<file path="src/rtl/mem_access_stage.sv">
// Load/store stage: issues one req/ack bus access per load or store, stalls the
// core while the access is in flight and returns aligned, extended load data.
module mem_access_stage #(
  parameter int TIMEOUT = 16
) (
  input  logic        clk,
  input  logic        rst,
  input  logic [31:0] alu_out,
  input  logic [31:0] rs2_data,
  input  logic [2:0]  fn3,
  input  logic        mem_read,
  input  logic        mem_write,
  output logic        mem_req,
  output logic        mem_we,
  output logic [31:0] mem_addr,
  output logic [31:0] mem_wdata,
  output logic [3:0]  mem_wstrb,
  input  logic        mem_ack,
  input  logic [31:0] mem_rdata,
  output logic [31:0] load_data,
  output logic        stall,
  output logic        misalign,
  output logic        bus_err
);

  localparam int CW = $clog2(TIMEOUT);

  typedef enum logic [1:0] {IDLE, REQ, DONE, ERR} state_t;

  state_t        state_reg;
  logic [CW-1:0] wait_cnt_reg;
  logic [2:0]    fn3_reg;
  logic [1:0]    off_reg;
  logic          mem_req_reg;
  logic          mem_we_reg;
  logic [31:0]   mem_addr_reg;
  logic [31:0]   mem_wdata_reg;
  logic [3:0]    mem_wstrb_reg;
  logic [31:0]   load_data_reg;
  logic          bus_err_reg;

  logic          acc;
  logic          fn3_ok;
  logic          misaligned;
  logic          legal;
  logic [31:0]   mem_wdata_next;
  logic [3:0]    mem_wstrb_next;
  logic [7:0]    rbyte [4];
  logic [15:0]   rhalf [2];
  logic [7:0]    sel_byte;
  logic [15:0]   sel_half;
  logic [31:0]   rdata_fmt;

  genvar gi;
  generate
    for (gi = 0; gi < 4; gi++) begin : g_byte
      assign rbyte[gi] = mem_rdata[8*gi +: 8];
    end
    for (gi = 0; gi < 2; gi++) begin : g_half
      assign rhalf[gi] = mem_rdata[16*gi +: 16];
    end
  endgenerate

  // Request decode: legality and lane placement of the store data.
  always_comb begin
    acc        = mem_read | mem_write;
    fn3_ok     = 1'b0;
    misaligned = 1'b0;
    case (fn3)
      3'b000, 3'b001, 3'b010: fn3_ok = 1'b1;
      3'b100, 3'b101:         fn3_ok = ~mem_write;
      default:                fn3_ok = 1'b0;
    endcase
    if (fn3[1:0] == 2'b01)
      misaligned = alu_out[0];
    else if (fn3[1:0] == 2'b10)
      misaligned = (alu_out[1:0] != 2'b00);
    legal = fn3_ok & ~misaligned;

    mem_wdata_next = 32'h0;
    mem_wstrb_next = 4'b0000;
    if (mem_write) begin
      case (fn3[1:0])
        2'b00: begin
          mem_wdata_next = {4{rs2_data[7:0]}};
          mem_wstrb_next = 4'b0001 << alu_out[1:0];
        end
        2'b01: begin
          mem_wdata_next = {2{rs2_data[15:0]}};
          mem_wstrb_next = 4'b0011 << alu_out[1:0];
        end
        default: begin
          mem_wdata_next = rs2_data;
          mem_wstrb_next = 4'b1111;
        end
      endcase
    end
  end

  // Read lane selection uses the offset latched at issue, not the live address.
  always_comb begin
    sel_byte = rbyte[off_reg];
    sel_half = rhalf[off_reg[1]];
    case (fn3_reg)
      3'b000:  rdata_fmt = {{24{sel_byte[7]}}, sel_byte};
      3'b001:  rdata_fmt = {{16{sel_half[15]}}, sel_half};
      3'b100:  rdata_fmt = {24'h0, sel_byte};
      3'b101:  rdata_fmt = {16'h0, sel_half};
      default: rdata_fmt = mem_rdata;
    endcase
  end

  always_ff @(posedge clk or posedge rst) begin
    if (rst) begin
      state_reg     <= IDLE;
      wait_cnt_reg  <= '0;
      fn3_reg       <= 3'b000;
      off_reg       <= 2'b00;
      mem_req_reg   <= 1'b0;
      mem_we_reg    <= 1'b0;
      mem_addr_reg  <= 32'h0;
      mem_wdata_reg <= 32'h0;
      mem_wstrb_reg <= 4'b0000;
      load_data_reg <= 32'h0;
      bus_err_reg   <= 1'b0;
    end else begin
      bus_err_reg <= 1'b0;
      case (state_reg)
        IDLE: begin
          if (acc && legal) begin
            mem_addr_reg  <= {alu_out[31:2], 2'b00};
            mem_wdata_reg <= mem_wdata_next;
            mem_wstrb_reg <= mem_wstrb_next;
            mem_we_reg    <= mem_write;
            fn3_reg       <= fn3;
            off_reg       <= alu_out[1:0];
            wait_cnt_reg  <= '0;
            mem_req_reg   <= 1'b1;
            state_reg     <= REQ;
          end else if (acc) begin
            load_data_reg <= 32'h0;
          end
        end
        REQ: begin
          if (mem_ack) begin
            mem_req_reg   <= 1'b0;
            load_data_reg <= mem_we_reg ? 32'h0 : rdata_fmt;
            state_reg     <= DONE;
          end else if (wait_cnt_reg == CW'(TIMEOUT - 1)) begin
            mem_req_reg   <= 1'b0;
            load_data_reg <= 32'h0;
            bus_err_reg   <= 1'b1;
            state_reg     <= ERR;
          end else begin
            wait_cnt_reg <= wait_cnt_reg + CW'(1);
          end
        end
        DONE:    state_reg <= IDLE;
        ERR:     state_reg <= IDLE;
        default: state_reg <= IDLE;
      endcase
    end
  end

  assign stall     = (state_reg == REQ) || ((state_reg == IDLE) && acc && legal);
  assign misalign  = (state_reg == IDLE) && acc && !legal;
  assign mem_req   = mem_req_reg;
  assign mem_we    = mem_we_reg;
  assign mem_addr  = mem_addr_reg;
  assign mem_wdata = mem_wdata_reg;
  assign mem_wstrb = mem_wstrb_reg;
  assign load_data = load_data_reg;
  assign bus_err   = bus_err_reg;

endmodule

</file>
<file path="config.mk">
export PLATFORM = asap7
export DESIGN_NAME = mem_access_stage
export DESIGN_NICKNAME = d
export VERILOG_FILES = /design/src/rtl/mem_access_stage.sv
export SDC_FILE = /design/constraint.sdc
export NUM_CORES = 1
export LEC_CHECK = 0
export BUFFER_PORTS_ARGS = -buffer_cell BUFx2_ASAP7_75t_R
export CAP_MARGIN = 40
export CORE_MARGIN = 1.2
export CORE_UTILIZATION = 33
export CORNER = TC
export DETAILED_ROUTE_END_ITERATION = 12
export PLACE_DENSITY_LB_ADDON = 0.15
export REMOVE_ABC_BUFFERS = 1
export SYNTH_ARGS = -nofsm -noshare
export SYNTH_HDL_FRONTEND = slang
export SYNTH_SLANG_ARGS = --single-unit
export TNS_END_PERCENT = 100
</file>
<file path="constraint.sdc">
# times in ps, capacitances in fF
create_clock -name clk -period 320 [get_ports clk]
set_input_delay 32 -clock clk [delete_from_list [all_inputs] [get_ports clk]]
set_output_delay 32 -clock clk [all_outputs]
set_load 2 [all_outputs]
</file>
=== Yosys cells after proc, flatten, opt, wreduce, memory -nomap -nowiden ===
Index checks and enable logic that the tools add are counted.

* Flip-flop bits (word level): 112
* Bits in latches: 0
* Bits in writable memories: 0
* Bits in read-only memories: 0
* Bits of input ports: 104
* Output and inout bits: 105
* Word-level logic and storage cells: 96
* Memories: 0

* Add/sub/neg operators: 1
* Multipliers: 0
* Div/mod/pow operators: 0
* Order comparisons: 2
* Eq/ne operators: 19
* Shift-type cells: 2
* Mux-type cells: 35
* Bitwise operators: 6
* Reductions and logical operators: 20

{| class="wikitable"
|+ Operators by type and width
! cell !! number
|-
| $mux 32 || 6
|-
| $pmux 32 s2 || 2
|-
| $pmux 32 s4 || 1
|-
| $mux 16 || 3
|-
| $bmux 8 s2 || 1
|-
| $mux 4 || 4
|-
| $mux 8 || 2
|-
| $pmux 4 s2 || 2
|-
| $eq 3x3->1 const B || 4
|-
| $ne 2x2->1 const B || 5
|-
| $mux 1 || 8
|-
| $reduce_and 4->1 || 2
|-
| $eq 2x2->1 const B || 3
|-
| $eq 3x1->1 const B || 2
|-
| $logic_not 3->1 || 2
|-
| $mux 2 || 3
|-
| $pmux 2 s3 || 1
|-
| $add 4x1->4 const B || 1
|-
| $eq 2x1->1 const B || 2
|-
| $eq 4x4->1 const B || 1
|-
| $logic_and 1x1->1 || 4
|-
| $logic_not 2->1 || 2
|-
| $pmux 1 s2 || 2
|-
| $reduce_and 2->1 || 2
|-
| 17 further kinds || 20
|}

=== Logic depth before layout (Yosys ltp) ===
Gate-level depths: netlist of the first run.

* Word-level depth: 8
* Depth in mapped cells: 7

=== Worst setup path before layout of the first run ===
No wires, ideal clock.

* Kind: register to register
* Start: reg state_reg[0]
* End: reg load_data_reg[16], in the netlist load_data[16]
* Setup time: 20.5 ps
* Data arrival time: 241.8 ps
* Data required time: 299.5 ps
* Slack: 57.7 ps
* Cell stages (with the launch flop): 7
* Path buffers: 1
* Clock period less this slack: 262.3 ps
* Path through: DFFASRHQNx1 INVx2 AND2x4 AND3x2 AND5x2 BUFx3 AO221x2

* Word-level cells in the longest chain between the ends: 3
* Elaborated cells between the ends (all ways): 8

{| class="wikitable"
|+ RTL lines
! what !! line !! source
|-
| from (decl) || 30 || <nowiki>state_t state_reg;</nowiki>
|-
| from (signal assigned) || 115 || <nowiki>state_reg <= IDLE;</nowiki>
|-
| from (signal assigned) || 139 || <nowiki>state_reg <= REQ;</nowiki>
|-
| from (signal assigned) || 148 || <nowiki>state_reg <= DONE;</nowiki>
|-
| $eq 2x1->1 or $logic_not 2->1 (tied branches) || 128 || <nowiki>case (state_reg)</nowiki>
|-
| $ne 3x3->1 (no line) (tied with other cells) || n/a ||
|-
| $reduce_and 4->1 (no line) || n/a ||
|-
| to (signal assigned) || 147 || <nowiki>load_data_reg <= mem_we_reg ? 32'h0 : rdata_fmt;</nowiki>
|-
| to (decl) || 39 || <nowiki>logic [31:0] load_data_reg;</nowiki>
|}

Several ways; a longest one is shown, not always the timed one.
A chain may end at the register's enable or synchronous reset.

=== Final worst setup path of the first run ===
* Start: reg state_reg[1]
* End: out misalign

* Word-level cells in the longest chain between the ends: 3

{| class="wikitable"
|+ RTL lines
! what !! line !! source
|-
| $logic_not 2->1 || 166 || <nowiki>assign misalign = (state_reg == IDLE) && acc && !legal;</nowiki>
|-
| $logic_and 1x1->1 (2 in a row) || 166 ||
|-
| to (decl) || 22 || <nowiki>output logic misalign,</nowiki>
|}

Every way passes these cells.

==> run_results.csv, run 1 <==
group,metric,value,unit
synth,ys.flop_type,"DFFASRHQNx1",
floorplanning,dieArea,346,um^2
setup_path,cp.required,288,ps
setup_path,cpMaxStageDelayCell,"DFFASRHQNx1",
sta,timing.final.crit_period,306,ps
cts,htreeDepth,3,
sta,setup_viol,0,
route,drc,0,
route,vias,7332,
placed_design,portBuffers,206,
route,dr.pass1.iters,4,
pwr,intPower,0.943,mW
cells_and_area,layout.cells.non_filler,1162,
pwr,p_leak,84.6,nW
sta,worst_pin_slew,116,ps
synth,ys_top_cells_by_count,"INVx1, DFFASRHQNx1, AO21x1",
sta,maxSlewViolCount,0,
pwr,power_switching,0.572,mW
min_path,min_to,"off_reg[1]",
synth,synthCells,600,
setup_path,rrSetupSlack,30,ps
setup_path,startpoint_type,"flop",
setup_path,crit_type,"flop to output port",
global_routing,grt_max_degree,74,
placed_design,placedCellCount,1014,
cells_and_area,fin_util,0.465,
cts,cts_made_buffers,9,
route,drt_iter0_markers,157,
sta,slew_headroom,0.637,
floorplanning,initial_utilization,0.336,
floorplanning,core-area,257,um^2
min_path,min_from,"alu_out[1]",
pwr,p_seq_frac,0.355,
cts,root_buffer,"BUFx4",
setup_path,arrival,274,ps
sta,final.period_utilization,0.955,
sta,fin_skew,5.51,ps
cells_and_area,diodes,0,
sta,timing.fmax,3270,MHz
sta,fin_ws,14.4,ps
pwr,sw_frac_of_total,0.377,
pwr,ir_worst_vdd,0.00352,V
route,wl,2340,um
pwr,clkPwrFrac,0.160,
setup_path,timing.critical_path.cells,"AND3x2 > BUFx4f > AND3x1 > BUFx2",
cts,cts.clk_slew.worst_paths,34,ps
global_routing,grtUsageTotal,0.0800,
placed_design,place_congestion,0.532,
min_path,hold_depth,3,
synth,synth.area.top_cells,"DFFASRHQNx1, AO21x1, OA21x2, AO22x2, INVx1",
cells_and_area,final_nets,1143,
synth,async_flop_share,1.00,
pwr,finalPower,1.51,mW
pwr,powerDensity,12700,nW/um^2
setup_path,r2r-start,"state_reg[0]",
synth,syn_area,86.5,um^2
placed_design,place_ws,39.9,ps
cells_and_area,drive_above_1_share,0.532,
synth,syn_area_per_cell,0.144,um^2
synth,synth_top_area_share,0.491,
synth,synth.most_common_cell,"INVx1",
synth,ys_warn_count,1,
synth,ys_types,35,
floorplanning,die_h,18.6,um
cells_and_area,design_area,120,um^2
setup_path,slowest_delay,73,ps
sta,rsz0062_at_grt,"no",
route,routedWlPerCell,2.01,um
synth,ys_seq_elements,112,
global_routing,grt_pass1_wl,3540,um
global_routing,overflow,0,
synth,yosysTopAreaCell,"DFFASRHQNx1",
placed_design,dpl-instance-area,108,um^2
floorplanning,ios,209,
job,drv_cap,0,
floorplanning,die_w,18.6,um
cells_and_area,area_growth,38.3,%
cts,clock-sinks,112,
min_path,hp-class,"input port to flop",
setup_path,r2r_cells,6,
global_routing,first_global_vias,6871,
route,ant_nets,0,
placed_design,dp_hpwl,1680,um
synth,yosysSeqAreaShare,0.491,
setup_path,end_kind,"output port",
cts,clock_latency,69,ps
floorplanning,placementRows,59,
setup_path,regToRegEndpoint,"load_data[28]",
sta,final_hold_viol_count,0,
cts,cts_tree,"done",
setup_path,worst-path-max-fanout,15,
route,drt-vias-per-instance,6.31,
run_status,outcome,"completed",
cts,cts_buffer_depth,2,
pwr,p_comb_frac,0.485,
==> timing repair <==
action | 4_1_cts | 5_1_grt
hold buffers | 109 | 21
setup buffers | 0 | 2
endpoints found under the setup margin | 2 | 2
hold endpoints to repair | 85 | 21
gates resized for setup | 2 | 1
pin swaps | 0 | 0
==> worst max-delay path by stage <==
| stage | startpoint | to | slack, ps | cells past startpoint |
|---|---|---|---|---|
| after floorplan | fn3[2] | load_data[16] | -152 | 5 |
| after global placement | state_reg[0] | load_data[16] | 42 | 5 |
| after detailed placement | state_reg[0] | load_data[30] | 40 | 5 |
| after CTS | state_reg[0] | misalign | 0.5 | 4 |
| after global routing | state_reg[1] | stall | 0.3 | 4 |
| final | state_reg[1] | misalign | 14 | 4 |
==> stage by stage <==
step,setup TNS [ps],hold slack [ps]
after global placement,0,42.2
final,0,5.55
after detailed placement,0,42.2
after global routing,0,0.571
after CTS,0,0.0446
after floorplan,-10877,38.4
==> cell families (layout without fill, tap and decap cells) <==
family / Yosys count / after routing / share of synthesized area
buf+inv: 157 / 489 / 0.108
compound gates: 238 / 238 / 0.302
other cells: 2 / 114 / 0.00101
flops: 112 / 112 / 0.491
xor+xnor: 1 / 1 / 0.00185
simple gates: 90 / 90 / 0.0969
==> layout by cell type (no fill, tap or decap), types with 2 or more instances in the layout <==
| cell | netlist | routed |
|---|---|---|
| AND2x2 | 26 | 26 |
| AND3x1 | 3 | 2 |
| AND3x2 | 2 | 3 |
| AO21x1 | 90 | 90 |
| AO221x1 | 2 | 2 |
| AO221x2 | 16 | 16 |
| AO22x2 | 34 | 34 |
| AO32x1 | 8 | 8 |
| BUFx10 | 0 | 2 |
| BUFx2 | 19 | 336 |
| BUFx3 | 5 | 16 |
| BUFx4 | 0 | 9 |
| BUFx4f | 3 | 2 |
| BUFx6f | 14 | 2 |
| DFFASRHQNx1 | 112 | 112 |
| INVx1 | 113 | 112 |
| INVx2 | 3 | 3 |
| NAND2x1 | 24 | 24 |
| NAND2x2 | 2 | 2 |
| NOR2x1 | 5 | 5 |
| OA211x2 | 11 | 11 |
| OA21x2 | 64 | 64 |
| OAI21x1 | 7 | 7 |
| OAI22x1 | 2 | 2 |
| OR2x2 | 17 | 17 |
| OR3x1 | 6 | 6 |
| OR4x1 | 2 | 2 |
| TIEHIx1 | 1 | 112 |
| TIELOx1 | 1 | 2 |
==> final cells by class <==
class                      count  area, um^2
fill                        1412         138
sequential                   112        42.5
multi-input combinational    329        34.7
timing repair buffer         357        26.6
inverter                     116        5.15
tie                          114        4.99
tap                          118        3.44
clock buffer                  11        1.30
clock inverter                 5        1.04
==> routing by layer <==
layer,track usage,wire [um],share of wire,vias to the layer above
M7,0,0,0,-
M6,0,0,0,0
M5,0.0282,116,0.050,0
M4,0.0350,242,0.10,118
M3,0.149,1060,0.45,423
M2,0.183,914,0.39,4025
M1,-,-,-,2766
==> power by group through the flow <==
stage | clock network (mW) | registers, mW | logic, mW
2_1_floorplan | 0 | 0.557 | 0.476
3_3_place_gp | 0 | 0.550 | 0.711
3_5_place_dp | 0 | 0.551 | 0.709
4_1_cts | 0.248 | 0.539 | 0.734
5_1_grt | 0.260 | 0.544 | 0.775
6_report | 0.242 | 0.538 | 0.734
==> critical path, delay by kind of cell (launching register included) <==
| kind | cells | cell delay, ps |
|---|---|---|
| buf+inv | 2 | 56 |
| flops | 1 | 73 |
| simple gates | 2 | 76 |
Power figures use the tool's default switching activity.
==> run 2: changes to the inputs <==
--- a/config.mk
+++ b/config.mk
@@ -5,8 +5,11 @@
 export SDC_FILE = /design/constraint.sdc
 export NUM_CORES = 1
 export LEC_CHECK = 0
+export ABC_AREA = 1
 export BUFFER_PORTS_ARGS = -buffer_cell BUFx2_ASAP7_75t_R
 export CAP_MARGIN = 40
+export CELL_PAD_IN_SITES_DETAIL_PLACEMENT = 1
+export CELL_PAD_IN_SITES_GLOBAL_PLACEMENT = 1
 export CORE_MARGIN = 1.2
 export CORE_UTILIZATION = 33
 export CORNER = TC
==> run_results.csv, run 2 <==
group,metric,value,unit
cells_and_area,final_nets,1304,
job,drv_cap,0,
cts,cts_made_buffers,9,
sta,timing.final.crit_period,308,ps
synth,yosysTopAreaCell,"DFFASRHQNx1",
sta,worst_pin_slew,135,ps
setup_path,arrival,364,ps
setup_path,cp.required,376,ps
placed_design,placedCellCount,1166,
floorplanning,die_h,19.6,um
sta,rsz0062_at_grt,"no",
sta,final.period_utilization,0.962,
global_routing,use_m3,0.162,
route,dr.pass1.iters,4,
route,drc,0,
setup_path,end_kind,"flop",
synth,async_flop_share,1.00,
global_routing,grt_busiest_layer,"M2",
sta,setup_viol,0,
synth,ys_types,28,
cells_and_area,final_common_cell,"BUFx2",
sta,fin_ws,12.1,ps
synth,synth.area.top_cells,"DFFASRHQNx1, OAI21x1, INVx1, NOR2x1, AO21x1",
sta,slew_headroom,0.577,
global_routing,grtUsageTotal,0.0811,
cts,cts_tree,"done",
global_routing,grt_pass1_wl,4020,um
sta,whs,1.75,ps
cts,post_cts_resize_count,0,
route,routedWlPerCell,1.93,um
route,drt-vias-per-instance,6.00,
sta,final_hold_viol_count,0,
cts,htreeDepth,3,
setup_path,worst-path-max-fanout,58,
floorplanning,die_w,19.6,um
route,ant_nets,0,
synth,ys_seq_elements,112,
synth,ys_top_cells_by_count,"INVx1, DFFASRHQNx1, OAI21x1",
floorplanning,core-area,286,um^2
synth,synth_top_area_share,0.437,
placed_design,dp_hpwl,1850,um
sta,maxSlewViolCount,0,
cts,cts.clk_slew.worst_paths,39,ps
cts,clock-sinks,112,
cells_and_area,layout.cells.non_filler,1329,
floorplanning,dieArea,382,um^2
global_routing,first_global_vias,7850,
synth,ys_warn_count,1,
global_routing,overflow,0,
synth,ys.flop_type,"DFFASRHQNx1",
placed_design,place_ws,34.1,ps
sta,timing.fmax,3250,MHz
cells_and_area,area_growth,37.0,%
floorplanning,initial_utilization,0.340,
setup_path,startpoint_type,"flop",
route,wl,2570,um
cells_and_area,drive_above_1_share,0.378,
setup_path,crit_type,"flop to flop",
cells_and_area,final_cell_mix,"BUFx2, INVx1, DFFASRHQNx1, TIEHIx1, OAI21x1",
synth,yosysSeqAreaShare,0.437,
global_routing,use_m2,0.180,
synth,syn_area,97.1,um^2
route,vias,7979,
pwr,finalPower,2.24,mW
cts,cts_buffer_depth,2,
floorplanning,ios,209,
cells_and_area,diodes,0,
min_path,hp-class,"input port to flop",
synth,synthCells,743,
global_routing,use_m4,0.0267,
cts,root_buffer,"BUFx4",
cts,clock_latency,74,ps
pwr,p_leak,91.4,nW
global_routing,grt_max_degree,59,
cells_and_area,fin_util,0.466,
floorplanning,placementRows,62,
placed_design,portBuffers,206,
sta,fin_skew,8.13,ps
pwr,ir_worst_vdd,0.00514,V
placed_design,place_congestion,0.537,
route,drt_iter0_markers,136,
synth,synth.most_common_cell,"INVx1",
run_status,outcome,"completed",
pwr,powerDensity,16800,nW/um^2
synth,syn_area_per_cell,0.131,um^2
run 2: cell count changes in the layout (fill, tap and decap cells not counted), moves of 15 or more:
| cell | before | now |
|---|---|---|
| OAI21x1 | 7 | 92 |
| NOR2x1 | 5 | 83 |
| INVx1 | 112 | 166 |
| OA21x2 | 64 | 28 |
| AO22x2 | 34 | 0 |
| OAI22x1 | 2 | 28 |
| AO21x1 | 90 | 67 |
| AO221x2 | 16 | 0 |
| OR2x2 | 17 | 1 |
| NOR3x1 | 1 | 16 |
run 2: routing by layer:
layer  part of all wire  routed length, um  vias up
M1                    -                  -     3128
M2                 0.40               1030     4369
M3                 0.48               1230      366
M4                0.072                186      116
M5                0.049                127        0
M6                    0                  0        0
M7                    0                  0        -
run 2: where the power goes:
group | switching, mW | internal (mW) | leakage (nW)
logic | 0.725 | 0.539 | 71.3
registers | 0.121 | 0.608 | 17.7
clock network | 0.174 | 0.0717 | 2.39
total | 1.02 | 1.22 | 91.4
run 2: kinds of logic after synthesis:
logic type / count (synthesis) / synth area share
simple gates: 175 / 0.174
flops: 112 / 0.437
buf+inv: 215 / 0.117
other cells: 2 / 0.000900
xor+xnor: 1 / 0.00165
compound gates: 238 / 0.270
run 2: layout make-up:
type / count / area, um^2
clock buffer: 9 / 0.919
timing repair buffer: 380 / 28.7
inverter: 169 / 7.46
tie: 114 / 4.99
tap: 124 / 3.62
fill: 2050 / 153
sequential: 112 / 42.5
clock inverter: 7 / 1.69
multi-input combinational: 414 / 43.3
run 2: per-stage QoR:
step	instance area (um^2)	setup TNS, ps
4_1_cts	132	0
6_report	133	0
2_1_floorplan	98.2	-25932
3_3_place_gp	120	0
5_1_grt	133	0
3_5_place_dp	120	0
run 2: repair_timing:
action | CTS | global route
hold endpoints to repair | 131 | 10
setup endpoints to repair | 0 | 8
setup buffers | 0 | 3
hold buffers | 134 | 10
run 2: worst max-delay path, stage by stage, from the launching register on:
cell and delay [ps]:
DFFASRHQNx1 73, AND2x2 30, AND2x2 22, INVx1 22, NOR2x2 28, BUFx10 36
NOR2x1 23, AO21x1 20
run 2: final timing paths:
path,startpoint,to,slack [ps],cells past startpoint
worst max-delay path,state_reg[1],mem_addr[13],12,7
worst min-delay path,mem_rdata[18],load_data[18],2,5
worst max register to register,state_reg[1],mem_addr[13],12,7
worst min register to register,mem_req,mem_req,55,1
max in group asynchronous,rst,mem_wdata[19],202,5
min in group asynchronous,rst,load_data[7],13,4
